$ cat config.mk
export PLATFORM = ihp-sg13g2
export DESIGN_NAME = cache_line_writer
export DESIGN_NICKNAME = d
export VERILOG_FILES = /design/src/rtl/cache_line_writer.sv
export SDC_FILE = /design/constraint.sdc
export NUM_CORES = 2
export LEC_CHECK = 0
export ABC_AREA = 0
export BUFFER_PORTS_ARGS = -buffer_cell sg13g2_buf_2
export CORE_AREA = 20 20 545 548
export CTS_BUF_LIST = sg13g2_buf_2
export DETAILED_ROUTE_END_ITERATION = 8
export DIE_AREA = 0 0 565 568
export PLACE_DENSITY_LB_ADDON = 0.2
export SKIP_LAST_GASP = 1
export SLEW_MARGIN = 40
export SYNTH_ARGS = -nofsm -noshare
export SYNTH_HDL_FRONTEND = slang
export SYNTH_SLANG_ARGS = --single-unit
$ cat constraint.sdc
create_clock -name clk -period 5.5 [get_ports clk]
set_clock_uncertainty 0.2 [all_clocks]
set_input_delay 1.1 -clock clk [delete_from_list [all_inputs] [get_ports clk]]
set_output_delay 1.1 -clock clk [all_outputs]
set_load 0.02 [all_outputs]
$ cat src/rtl/cache_line_writer.sv
// cache_line_writer
//   Builds the 512-bit line written into one way of the 2-way data cache.
//   There are two sources for the line:
//     - A store hit. The store word is byte-merged into the current line of
//       the way that hit.
//     - A refill. Sixteen 32-bit return beats are collected from the bus.
//       A pending store can be merged into the critical word.
//
//   Optional feature (macro CACHE_REFILL_WRAP_EN):
//     - When defined, the refill is a critical-word-first wrap burst. The beat
//       counter starts at the missed word index and wraps from 15 to 0.
//     - When undefined, the beat counter starts at word 0.
//
//   Ports:
//     clk, rst               clock; synchronous active-high reset
//     offset                 byte offset of the store or miss; word = offset[5:2]
//     hit                    per-way hit vector ([0]=way1, [1]=way2)
//     st_valid               store-hit request
//     st_pending             refill carries a store to merge
//     st_wdata, st_wstrb     store data and byte strobes
//     way1/2_rdata_reg       current lines of way1 and way2
//     refill_start           pulse that begins a refill
//     victim_way             refill target (0=way1, 1=way2)
//     ret_valid/data/last    return beat from the bus
//     ret_ready              beat accept; high only while filling
//     busy                   FSM not idle
//     way_we                 one-cycle line write enable per way
//     line_wdata             line write data; holds its value between writes
//     crit_valid/crit_data   raw critical word, one cycle after it arrives
//     refill_done            refill line is being written this cycle
//     fill_err               ret_last arrived before the 16th beat
//
//   Handshake: a return beat transfers on a cycle where ret_valid and
//   ret_ready are both high. ret_ready depends only on state, never on
//   ret_valid. st_valid and refill_start are sampled only in IDLE. While
//   busy is high, upstream holds these requests.
module cache_line_writer #(
    parameter int Offset_len    = 6,
    parameter int Segment_width = 32,
    parameter int Line_width    = 512
) (
    input  logic                       clk,
    input  logic                       rst,
    input  logic [Offset_len-1:0]      offset,
    input  logic [1:0]                 hit,
    input  logic                       st_valid,
    input  logic                       st_pending,
    input  logic [Segment_width-1:0]   st_wdata,
    input  logic [Segment_width/8-1:0] st_wstrb,
    input  logic [Line_width-1:0]      way1_rdata_reg,
    input  logic [Line_width-1:0]      way2_rdata_reg,
    input  logic                       refill_start,
    input  logic                       victim_way,
    input  logic                       ret_valid,
    input  logic [Segment_width-1:0]   ret_data,
    input  logic                       ret_last,
    output logic                       ret_ready,
    output logic                       busy,
    output logic [1:0]                 way_we,
    output logic [Line_width-1:0]      line_wdata,
    output logic                       crit_valid,
    output logic [Segment_width-1:0]   crit_data,
    output logic                       refill_done,
    output logic                       fill_err
);

    localparam int Idx_w  = Offset_len - 2;
    localparam int Byte_n = Segment_width / 8;

    typedef enum logic [1:0] {IDLE, HITWR, FILL, WRITE} state_t;

    // The state register is a named signal so that checkers can bind to it.
    state_t                     state;
    logic [Idx_w-1:0]           cnt;
    logic [Idx_w-1:0]           idx;
    logic                       victim;
    logic                       pend;
    logic [Segment_width-1:0]   wdata_q;
    logic [Byte_n-1:0]          wstrb_q;
    logic [Line_width-1:0]      line_buf;

    function automatic logic [Segment_width-1:0] merge_word(
        input logic [Segment_width-1:0] old_w,
        input logic [Segment_width-1:0] new_w,
        input logic [Byte_n-1:0]        strb
    );
        logic [Segment_width-1:0] r;
        r = old_w;
        for (int k = 0; k < Byte_n; k++) begin
            if (strb[k]) r[8*k +: 8] = new_w[8*k +: 8];
        end
        return r;
    endfunction

    logic [Idx_w-1:0]         idx_in;
    logic [Line_width-1:0]    hit_line;
    logic [Line_width-1:0]    hit_merged;
    logic                     beat_accept;
    logic [Segment_width-1:0] beat_word;
    logic [Line_width-1:0]    buf_next;
    logic [Idx_w-1:0]         end_idx;
    logic [Idx_w-1:0]         cnt_start;
    logic                     fill_end;

    assign idx_in = offset[Offset_len-1:2];

`ifdef CACHE_REFILL_WRAP_EN
    // In a wrap burst, the 16th beat lands in the word just before the start.
    assign cnt_start = idx_in;
    assign end_idx   = idx - Idx_w'(1);
`else
    assign cnt_start = '0;
    assign end_idx   = '1;
`endif

    assign ret_ready   = (state == FILL);
    assign busy        = (state != IDLE);
    assign beat_accept = (state == FILL) && ret_valid;
    assign fill_end    = beat_accept && ((cnt == end_idx) || ret_last);

    always_comb begin
        // When both ways hit, way1 takes priority.
        hit_line   = hit[0] ? way1_rdata_reg : way2_rdata_reg;
        hit_merged = hit_line;
        hit_merged[int'(idx_in)*Segment_width +: Segment_width] =
            merge_word(hit_line[int'(idx_in)*Segment_width +: Segment_width],
                       st_wdata, st_wstrb);

        beat_word = ret_data;
        if (pend && (cnt == idx)) beat_word = merge_word(ret_data, wdata_q, wstrb_q);
        buf_next = line_buf;
        buf_next[int'(cnt)*Segment_width +: Segment_width] = beat_word;
    end

    always_ff @(posedge clk) begin
        if (rst) begin
            state       <= IDLE;
            cnt         <= '0;
            idx         <= '0;
            victim      <= 1'b0;
            pend        <= 1'b0;
            wdata_q     <= '0;
            wstrb_q     <= '0;
            line_buf    <= '0;
            way_we      <= 2'b00;
            line_wdata  <= '0;
            crit_valid  <= 1'b0;
            crit_data   <= '0;
            refill_done <= 1'b0;
            fill_err    <= 1'b0;
        end else begin
            way_we      <= 2'b00;
            crit_valid  <= 1'b0;
            refill_done <= 1'b0;
            fill_err    <= 1'b0;
            case (state)
                IDLE: begin
                    if (refill_start) begin
                        state    <= FILL;
                        idx      <= idx_in;
                        victim   <= victim_way;
                        pend     <= st_pending;
                        wdata_q  <= st_wdata;
                        wstrb_q  <= st_wstrb;
                        line_buf <= '0;
                        cnt      <= cnt_start;
                    end else if (st_valid && (|hit)) begin
                        state      <= HITWR;
                        way_we     <= hit[0] ? 2'b01 : 2'b10;
                        line_wdata <= hit_merged;
                    end
                end
                HITWR: state <= IDLE;
                FILL: begin
                    if (beat_accept) begin
                        line_buf <= buf_next;
                        cnt      <= cnt + Idx_w'(1);
                        // The critical word is reported raw, before any store merge.
                        if (cnt == idx) begin
                            crit_valid <= 1'b1;
                            crit_data  <= ret_data;
                        end
                        // The write data comes from buf_next so the final beat
                        // reaches the line in the same cycle it is accepted.
                        if (fill_end) begin
                            state       <= WRITE;
                            way_we      <= victim ? 2'b10 : 2'b01;
                            line_wdata  <= buf_next;
                            refill_done <= 1'b1;
                            fill_err    <= ret_last && (cnt != end_idx);
                        end
                    end
                end
                WRITE:   state <= IDLE;
                default: state <= IDLE;
            endcase
        end
    end

endmodule

$ cat ihp-sg13g2_excerpts/config.mk
# Some lines of ihp-sg13g2/config.mk
# A value set with ?= is a default, which the design's own settings replace.
export DONT_USE_CELLS += \
sg13g2_lgcp_1 \
sg13g2_sighold \
sg13g2_slgcp_1 \
sg13g2_dfrbp_2
export MIN_ROUTING_LAYER    ?= Metal2
export MAX_ROUTING_LAYER    ?= Metal5
$ cat ihp-sg13g2_excerpts/tech.lef
# Some lines of ihp-sg13g2/lef/sg13g2_tech.lef
LAYER Metal2
  TYPE ROUTING ;
  DIRECTION VERTICAL ;
  PITCH 0.48 ;
  WIDTH 0.20 ;
END Metal2
LAYER Metal3
  TYPE ROUTING ;
  DIRECTION HORIZONTAL ;
  PITCH 0.42 ;
  WIDTH 0.20 ;
END Metal3
LAYER Metal4
  TYPE ROUTING ;
  DIRECTION VERTICAL ;
  PITCH 0.48 ;
  WIDTH 0.20 ;
END Metal4
LAYER Metal5
  TYPE ROUTING ;
  DIRECTION HORIZONTAL ;
  PITCH 0.42 ;
  WIDTH 0.20 ;
END Metal5
# Some lines of ihp-sg13g2/lef/sg13g2_stdcell.lef
SITE CoreSite
  CLASS CORE ;
  SIZE 0.48 BY 3.78 ;
END CoreSite
$ cat ihp-sg13g2_excerpts/setRC.tcl
# Some lines of ihp-sg13g2/setRC.tcl
# kohm/um and pF/um, for estimates until the routed wires are extracted.
set_layer_rc -layer Metal2 -resistance 2.53519E-03 -capacitance 1.69121E-04
set_layer_rc -layer Metal3 -resistance 1.54329E-03 -capacitance 1.82832E-04
set_layer_rc -layer Metal4 -resistance 6.31424E-04 -capacitance 1.66454E-04
set_layer_rc -layer Metal5 -resistance 6.84051E-04 -capacitance 8.57431E-05
set_wire_rc -signal -resistance 2.07259E-03 -capacitance 1.73072E-04
set_wire_rc -clock -resistance 2.48603E-03 -capacitance 1.44812E-04
$ cat ihp-sg13g2_excerpts/cells.lib
/* Parts of the Liberty data used for synthesis and timing (excerpt, values as in the source).
   Cells: for some kinds of gate, the type with the most instances after synthesis. Some cells of
   the worst setup path after layout are included. Some of that path's arcs have their delay table,
   with only the index points near the path's slews and loads. Of an arc's conditions, only those
   that set its delay on the path are kept. Other cells, attributes and tables are omitted. */
/* ihp-sg13g2/lib/sg13g2_stdcell_typ_1p20V_25C.lib */
library (sg13g2_stdcell_typ_1p20V_25C) {
  delay_model : table_lookup;
  capacitive_load_unit (1,pf);
  leakage_power_unit : "1pW";
  time_unit : "1ns";
  voltage_unit : "1V";
  nom_temperature : 25;
  nom_voltage : 1.2;
  operating_conditions (sg13g2_stdcell_typ_1p20V_25C) {
    process : 1;
    temperature : 25;
    voltage : 1.2;
  }
  lu_table_template (TIMING_DELAY_7x7ds1) {
    variable_1 : input_net_transition;
    variable_2 : total_output_net_capacitance;
  }
  cell (sg13g2_a21oi_1) {
    area : 9.072;
    cell_leakage_power : 114.477;
    pin (Y) {
      direction : "output";
      function : "!((A1*A2)+B1)";
    }
    pin (A1) {
      direction : "input";
      capacitance : 0.00301392;
      rise_capacitance : 0.00298592;
      fall_capacitance : 0.00304192;
    }
    pin (A2) {
      direction : "input";
      capacitance : 0.00304949;
      rise_capacitance : 0.00309582;
      fall_capacitance : 0.00300316;
    }
    pin (B1) {
      direction : "input";
      capacitance : 0.00287829;
      rise_capacitance : 0.0029488;
      fall_capacitance : 0.00280779;
    }
  }
  cell (sg13g2_a22oi_1) {
    area : 10.8486;
    pin (Y) {
      direction : "output";
      function : "!((A1*A2)+(B1*B2))";
      timing () {
        related_pin : "B2";
        timing_sense : negative_unate;
        timing_type : combinational;
        when : "(A1 * !A2)";
        cell_rise (TIMING_DELAY_7x7ds1) {
          index_1 ("0.0966, 0.174");
          index_2 ("0.0234, 0.039");
          values ( \
            "0.216653, 0.307048", \
            "0.250369, 0.341671" \
          );
        }
      }
    }
    pin (A1) {
      direction : "input";
      capacitance : 0.00310361;
      rise_capacitance : 0.00308057;
      fall_capacitance : 0.00312665;
    }
    pin (A2) {
      direction : "input";
      capacitance : 0.00309569;
      rise_capacitance : 0.00314706;
      fall_capacitance : 0.00304433;
    }
    pin (B1) {
      direction : "input";
      capacitance : 0.00303787;
      rise_capacitance : 0.00317505;
      fall_capacitance : 0.0029007;
    }
    pin (B2) {
      direction : "input";
      capacitance : 0.00301539;
      rise_capacitance : 0.00307879;
      fall_capacitance : 0.002952;
    }
  }
  cell (sg13g2_buf_2) {
    area : 9.072;
    pin (X) {
      direction : "output";
      function : "A";
      timing () {
        related_pin : "A";
        timing_sense : positive_unate;
        timing_type : combinational;
        cell_rise (TIMING_DELAY_7x7ds1) {
          index_1 ("0.3294, 0.6408");
          index_2 ("0.001, 0.0468, 0.078, 0.1296");
          values ( \
            "0.152792, 0.229717, 0.272788, 0.344359", \
            "0.200937, 0.287749, 0.330368, 0.401223" \
          );
        }
      }
    }
    pin (A) {
      direction : "input";
      capacitance : 0.00261926;
      rise_capacitance : 0.002663;
      fall_capacitance : 0.00257552;
    }
  }
  cell (sg13g2_dfrbpq_1) {
    area : 48.9888;
    cell_leakage_power : 510.516;
    pin (Q) {
      direction : "output";
      function : "IQ";
      timing () {
        related_pin : "CLK";
        timing_sense : non_unate;
        timing_type : rising_edge;
        cell_rise (TIMING_DELAY_7x7ds1) {
          index_1 ("0.0186, 0.0966");
          index_2 ("0.001, 0.0234, 0.039");
          values ( \
            "0.156312, 0.221556, 0.264872", \
            "0.193883, 0.259702, 0.303134" \
          );
        }
      }
    }
    pin (CLK) {
      direction : "input";
      capacitance : 0.00276968;
      rise_capacitance : 0.00296935;
      fall_capacitance : 0.00253673;
    }
    pin (D) {
      direction : "input";
      capacitance : 0.00141962;
      rise_capacitance : 0.00140953;
      fall_capacitance : 0.00142972;
    }
    pin (RESET_B) {
      direction : "input";
      capacitance : 0.00508666;
      rise_capacitance : 0.00509659;
      fall_capacitance : 0.00507838;
    }
    ff (IQ,IQN) {
      clear : "RESET_B'";
      clocked_on : "CLK";
      next_state : "D";
    }
  }
  cell (sg13g2_nand2_1) {
    area : 7.2576;
    cell_leakage_power : 81.2456;
    pin (Y) {
      direction : "output";
      function : "!(A*B)";
    }
    pin (A) {
      direction : "input";
      capacitance : 0.00288593;
      rise_capacitance : 0.00292764;
      fall_capacitance : 0.00284422;
    }
    pin (B) {
      direction : "input";
      capacitance : 0.00297812;
      rise_capacitance : 0.00309603;
      fall_capacitance : 0.0028602;
    }
  }
  cell (sg13g2_nand4_1) {
    area : 10.8864;
    pin (Y) {
      direction : "output";
      function : "!(A*B*C*D)";
      timing () {
        related_pin : "B";
        timing_sense : negative_unate;
        timing_type : combinational;
        cell_fall (TIMING_DELAY_7x7ds1) {
          index_1 ("0.0966, 0.174");
          index_2 ("0.0648, 0.108, 0.18");
          values ( \
            "0.607289, 0.945852, 1.51009", \
            "0.638403, 0.97753, 1.54208" \
          );
        }
      }
    }
    pin (A) {
      direction : "input";
      capacitance : 0.00287103;
      rise_capacitance : 0.00290247;
      fall_capacitance : 0.00283958;
    }
    pin (B) {
      direction : "input";
      capacitance : 0.00301034;
      rise_capacitance : 0.00310698;
      fall_capacitance : 0.00291369;
    }
    pin (C) {
      direction : "input";
      capacitance : 0.00302907;
      rise_capacitance : 0.00313842;
      fall_capacitance : 0.00291972;
    }
    pin (D) {
      direction : "input";
      capacitance : 0.00299934;
      rise_capacitance : 0.00312127;
      fall_capacitance : 0.00287742;
    }
  }
  cell (sg13g2_nor2_1) {
    area : 7.2576;
    cell_leakage_power : 82.9235;
    pin (Y) {
      direction : "output";
      function : "!(A+B)";
      timing () {
        related_pin : "A";
        timing_sense : negative_unate;
        timing_type : combinational;
        cell_rise (TIMING_DELAY_7x7ds1) {
          index_1 ("0.0186, 0.0966");
          index_2 ("0.001, 0.0234");
          values ( \
            "0.0419479, 0.172917", \
            "0.0656106, 0.20404" \
          );
        }
      }
    }
    pin (A) {
      direction : "input";
      capacitance : 0.00304068;
      rise_capacitance : 0.00301218;
      fall_capacitance : 0.00306918;
    }
    pin (B) {
      direction : "input";
      capacitance : 0.00291906;
      rise_capacitance : 0.00299277;
      fall_capacitance : 0.00284534;
    }
  }
  cell (sg13g2_o21ai_1) {
    area : 9.072;
    cell_leakage_power : 126.64;
    pin (Y) {
      direction : "output";
      function : "!((A1+A2)*B1)";
      timing () {
        related_pin : "A2";
        timing_sense : negative_unate;
        timing_type : combinational;
        cell_fall (TIMING_DELAY_7x7ds1) {
          index_1 ("0.0966, 0.174, 0.3294");
          index_2 ("0.001, 0.0234");
          values ( \
            "0.0625656, 0.168741", \
            "0.0752713, 0.197652", \
            "0.0903018, 0.244209" \
          );
        }
      }
    }
    pin (A1) {
      direction : "input";
      capacitance : 0.00337155;
      rise_capacitance : 0.00346418;
      fall_capacitance : 0.00327892;
    }
    pin (A2) {
      direction : "input";
      capacitance : 0.0033406;
      rise_capacitance : 0.00352754;
      fall_capacitance : 0.00315366;
    }
    pin (B1) {
      direction : "input";
      capacitance : 0.00320963;
      rise_capacitance : 0.00329962;
      fall_capacitance : 0.00311964;
    }
  }
}
Use of the excerpt's cells after synthesis
- instances and area (library cell ; number ; area (µm²)):
    dfrbpq_1 ; 1109 ; 54328.6
    o21ai_1 ; 1028 ; 9326.0
    nor2_1 ; 970 ; 7039.9
    nand2_1 ; 942 ; 6836.7
    a21oi_1 ; 804 ; 7293.9
    a22oi_1 ; 600 ; 6509.2
    buf_2 ; 408 ; 3701.4
    nand4_1 ; 26 ; 283.0
    types not in the excerpt (32) ; 2669 ; 38728.4
    total ; 8556 ; 134047.0

Slew, load and delay along the final worst setup path
With extracted wires. A load is pins plus wire; the timer also models wire resistance, so a delay can differ from the table's value at that load.
- path kind: register -> register
- launch clock arrival: 1.0202 ns
- arcs (library cell ; timing arc ; transitions ; input wire delay (ns) ; slew at the input (ns) ; fanout ; load capacitance (pF) ; cell delay (ns) ; output arrival (ns)):
    dfrbpq_1 ; CLK to Q ; rise to rise ; 0.0000 ; 0.0602 ; 7 ; 0.0328 ; 0.2677 ; 1.2880
    nand4_1 ; B to Y ; rise to fall ; 0.0004 ; 0.1383 ; 5 ; 0.0770 ; 0.7169 ; 2.0053
    a21o_1 ; A2 to X ; fall to fall ; 0.0043 ; 0.8456 ; 7 ; 0.0472 ; 0.3840 ; 2.3936
    a22oi_1 ; B2 to Y ; fall to rise ; 0.0012 ; 0.1628 ; 4 ; 0.0384 ; 0.3325 ; 2.7272
    buf_2 ; A to X ; rise to rise ; 0.0008 ; 0.3459 ; 6 ; 0.0739 ; 0.2680 ; 2.9960
    buf_1 ; A to X ; rise to rise ; 0.0050 ; 0.1578 ; 7 ; 0.0709 ; 0.2970 ; 3.2979
    buf_1 ; A to X ; rise to rise ; 0.0038 ; 0.2927 ; 7 ; 0.0494 ; 0.2669 ; 3.5686
    buf_1 ; A to X ; rise to rise ; 0.0017 ; 0.2068 ; 7 ; 0.0360 ; 0.2124 ; 3.7827
    buf_1 ; A to X ; rise to rise ; 0.0004 ; 0.1527 ; 7 ; 0.0370 ; 0.2026 ; 3.9857
    buf_1 ; A to X ; rise to rise ; 0.0000 ; 0.1566 ; 5 ; 0.0304 ; 0.1850 ; 4.1707
    buf_1 ; A to X ; rise to rise ; 0.0005 ; 0.1300 ; 8 ; 0.0418 ; 0.2098 ; 4.3810
    buf_1 ; A to X ; rise to rise ; 0.0005 ; 0.1756 ; 8 ; 0.0388 ; 0.2138 ; 4.5952
    o21ai_1 ; A2 to Y ; rise to fall ; 0.0003 ; 0.1635 ; 1 ; 0.0073 ; 0.1073 ; 4.7028
    nor2_1 ; A to Y ; fall to rise ; 0.0001 ; 0.0743 ; 1 ; 0.0028 ; 0.0698 ; 4.7726
- arrival: 4.7726 ns
- data required time: 6.1123 ns
- path slack: 1.3396 ns

==> metrics.cfg <==
[outcome]
status=finished with violations
violations=fanout limit

[setup_path]
reg2reg_depth=13
required_ns=6.11
start_kind=flop
reg2reg_to=line_wdata[330]
cp.arrival_ns=4.77
crit_start=cnt[1]
endpoint=line_wdata[330]
endpoint_kind=flop
setup.worst_path.class=reg -> reg
r2r_start=cnt[1]
reg2reg_slack_ns=1.34
cp_max_fo=8

[layout]
layout-drive-gt1-share_pct=18.3
fillers=15800
area_delta_synth_final_pct=17.4
multi_input_area_sq_um=64700
nets=12900
design_area_sq_um=157000
seqCellArea_sq_um=54300
final_cell_count_no_fill=12000

[detailed_routing]
antenna_left=0
first_pass_iters=9
via_count=95000
via_per_inst=7.90
routed_wl_microns=775000
drc_errors=0
wire_per_inst_microns=64.5
dr.first_iter.drc_count=16700

[yosys]
ys_seq_area_share_pct=40.5
synthTopCellsByCount=dfrbpq_1, o21ai_1, nor2_1, nand2_1, a21oi_1
synth_top_area_share_pct=40.5
ys_top_cells_by_area=dfrbpq_1, mux2_1, o21ai_1
synth_top_flop_cell=dfrbpq_1
yosysTopAreaCell=dfrbpq_1
yosys_register_bits=1109
synth_cells=8556
netlist_area_sq_um=134000
syn_area_per_cell_sq_um=15.7
synth.most_common_cell=dfrbpq_1
synth_cell_type_count=40
yosys_warnings=1

[floorplanning]
die_y_microns=568
die_w_microns=565
tapCellCount=0
core_sq_um=274000
row_count=138
start_util_pct=49.0
ios=1659
dieArea_sq_um=321000

[clock_network]
cts_resized=0
cts_setup_buffers=0
cts_root_buf=buf_2
numCtsBuffers=358
clockBufferDepth=4
cts_tree=done
htree_levels=6
clkSinkCount=1109
clk_pin_slew_ns=0.06
clk_latency_ns=1.02

[global_route]
antenna_found_initial=112
grt_max_degree=17
grtUsageTotal_pct=29.5
overflow=0
grt_pass1_vias=82600
grt_pass1_wl_microns=959000

[placement]
gp_routability_congestion=0.841
io_buffers=1656
hpwl_microns=667000
placed_cell_area_sq_um=152000
placed_cells=11300

[timing]
finalHoldViolCount=0
grt_setup_unrepaired=no
fmax_mhz=240
timing.final.crit_share_pct=75.6
min_period_ns=4.16
setup_violations=0
drv_fanout=1
slew_headroom_pct=36.4
worst_pin_slew_ns=1.60
drv_slew=0
tns_ns=0

[pwr]
p_per_area_nw_per_um2=127
pwr-share-clk_pct=20.3
p_sw_share_pct=29.4
power_frac_seq_pct=57.7
p_int_mw=14.1
vdd_drop_max_uv=4630
total_power_mw=20.0
power_frac_comb_pct=22.0
p_leak_nw=7850
p_sw_mw=5.87

[hold_path]
hp-class=reg -> reg

[flow_run]
cap_violations=0

==> state kept, by name, indices dropped and copies added, names as in the netlist, 2 cells and up <==
signal / flops
line_buf: 512
line_wdata: 512
crit_data: 32
wdata_q: 32
cnt: 4
idx: 4
wstrb_q: 4
state: 2
way_we: 2
==> layout make-up <==
class | instances | share of cell area (%)
clock inverter | 136 | 0.506
tie | 1109 | 5.11
timing repair buffer | 2877 | 15.5
inverter | 170 | 0.597
multi-input combinational | 6124 | 41.1
sequential | 1109 | 34.5
antenna | 91 | 0.315
clock buffer | 401 | 2.31
==> critical path: stages (launching register included) <==
cell      delay, ns
dfrbpq_1       0.27
nand4_1        0.72
a21o_1         0.38
a22oi_1        0.33
buf_2          0.27
buf_1          0.30
buf_1          0.27
buf_1          0.21
buf_1          0.20
buf_1          0.18
buf_1          0.21
buf_1          0.21
o21ai_1        0.11
nor2_1         0.07
==> cells by family (layout without fill, tap and decap cells) <==
group / after synthesis / after routing / share of synthesized area (%)
flops: 1109 / 1109 / 40.5
mux: 695 / 695 / 11.3
compound gates: 2873 / 2873 / 21.9
other cells: 1 / 1200 / 0.00541
xor+xnor: 4 / 4 / 0.0433
simple gates: 2552 / 2552 / 15.1
buf+inv: 1322 / 3584 / 11.2
==> power groups by stage <==
| stage | sequential, mW | combinational (mW) | clock (mW) |
|---|---|---|---|
| final | 11.5 | 4.39 | 4.05 |
| after global routing | 11.5 | 4.37 | 4.19 |
| after CTS | 11.5 | 4.08 | 3.78 |
| after detailed placement | 11.7 | 4.06 | 0 |
| after global placement | 11.7 | 4.03 | 0 |
| after floorplan | 11.8 | 1.96 | 0 |
==> stage by stage <==
| step | hold WS, ns | setup slack (ns) | util, % |
|---|---|---|---|
| final | 0.0957 | 1.34 | 57.5 |
| after CTS | 0.0686 | 1.58 | 57.1 |
| after floorplan | 0.0616 | 2.81 | - |
| after global placement | 0.0725 | 0.976 | 55.5 |
| after global routing | 0.00210 | 1.33 | 57.5 |
| after detailed placement | 0.0777 | 0.906 | 55.5 |
==> worst min-delay path by stage <==
stage | from | end | slack [ns] | cells after the start
5_1_grt | st_wstrb[2] | wstrb_q[2] | 0.002 | 3
6_report | line_buf[206] | line_buf[206] | 0.1 | 2
2_1_floorplan | line_buf[184] | line_buf[184] | 0.06 | 2
3_3_place_gp | line_buf[90] | line_buf[90] | 0.07 | 2
3_5_place_dp | line_buf[244] | line_buf[244] | 0.08 | 2
4_1_cts | victim_way | victim | 0.07 | 3
==> repair_timing <==
| action | 4_1_cts | 5_1_grt |
|---|---|---|
| setup endpoints to repair | 0 | 0 |
| hold buffers | 0 | 41 |
| hold endpoints to repair | 0 | 41 |
==> per-layer routing <==
layer | track usage, % | routed length (microns)
Metal2 | 53.3 | 248000
Metal3 | 47.5 | 331000
Metal4 | 11.3 | 134000
Metal5 | 6.95 | 61900
==> placed cells by master (no fill, tap or decap), drive strengths merged <==
cell         instances
tiehi             1109
nor4                30
and4                13
mux2               571
a221oi             345
mux4               124
a21oi              812
dfrbpq            1109
nand3b               2
nand2b              83
or4                 14
nor2b               69
nand4               26
and3                21
dlygate4sd3         41
or2                 13
and2                72
nor3               157
antennanp           91
xor2                 4
o21ai             1028
nand2              946
nor2               989
a22oi              600
or3                 11
nand3              106
buf               3237
a21o                88
inv                306
No activity file was read; power rests on OpenSTA's default activity.
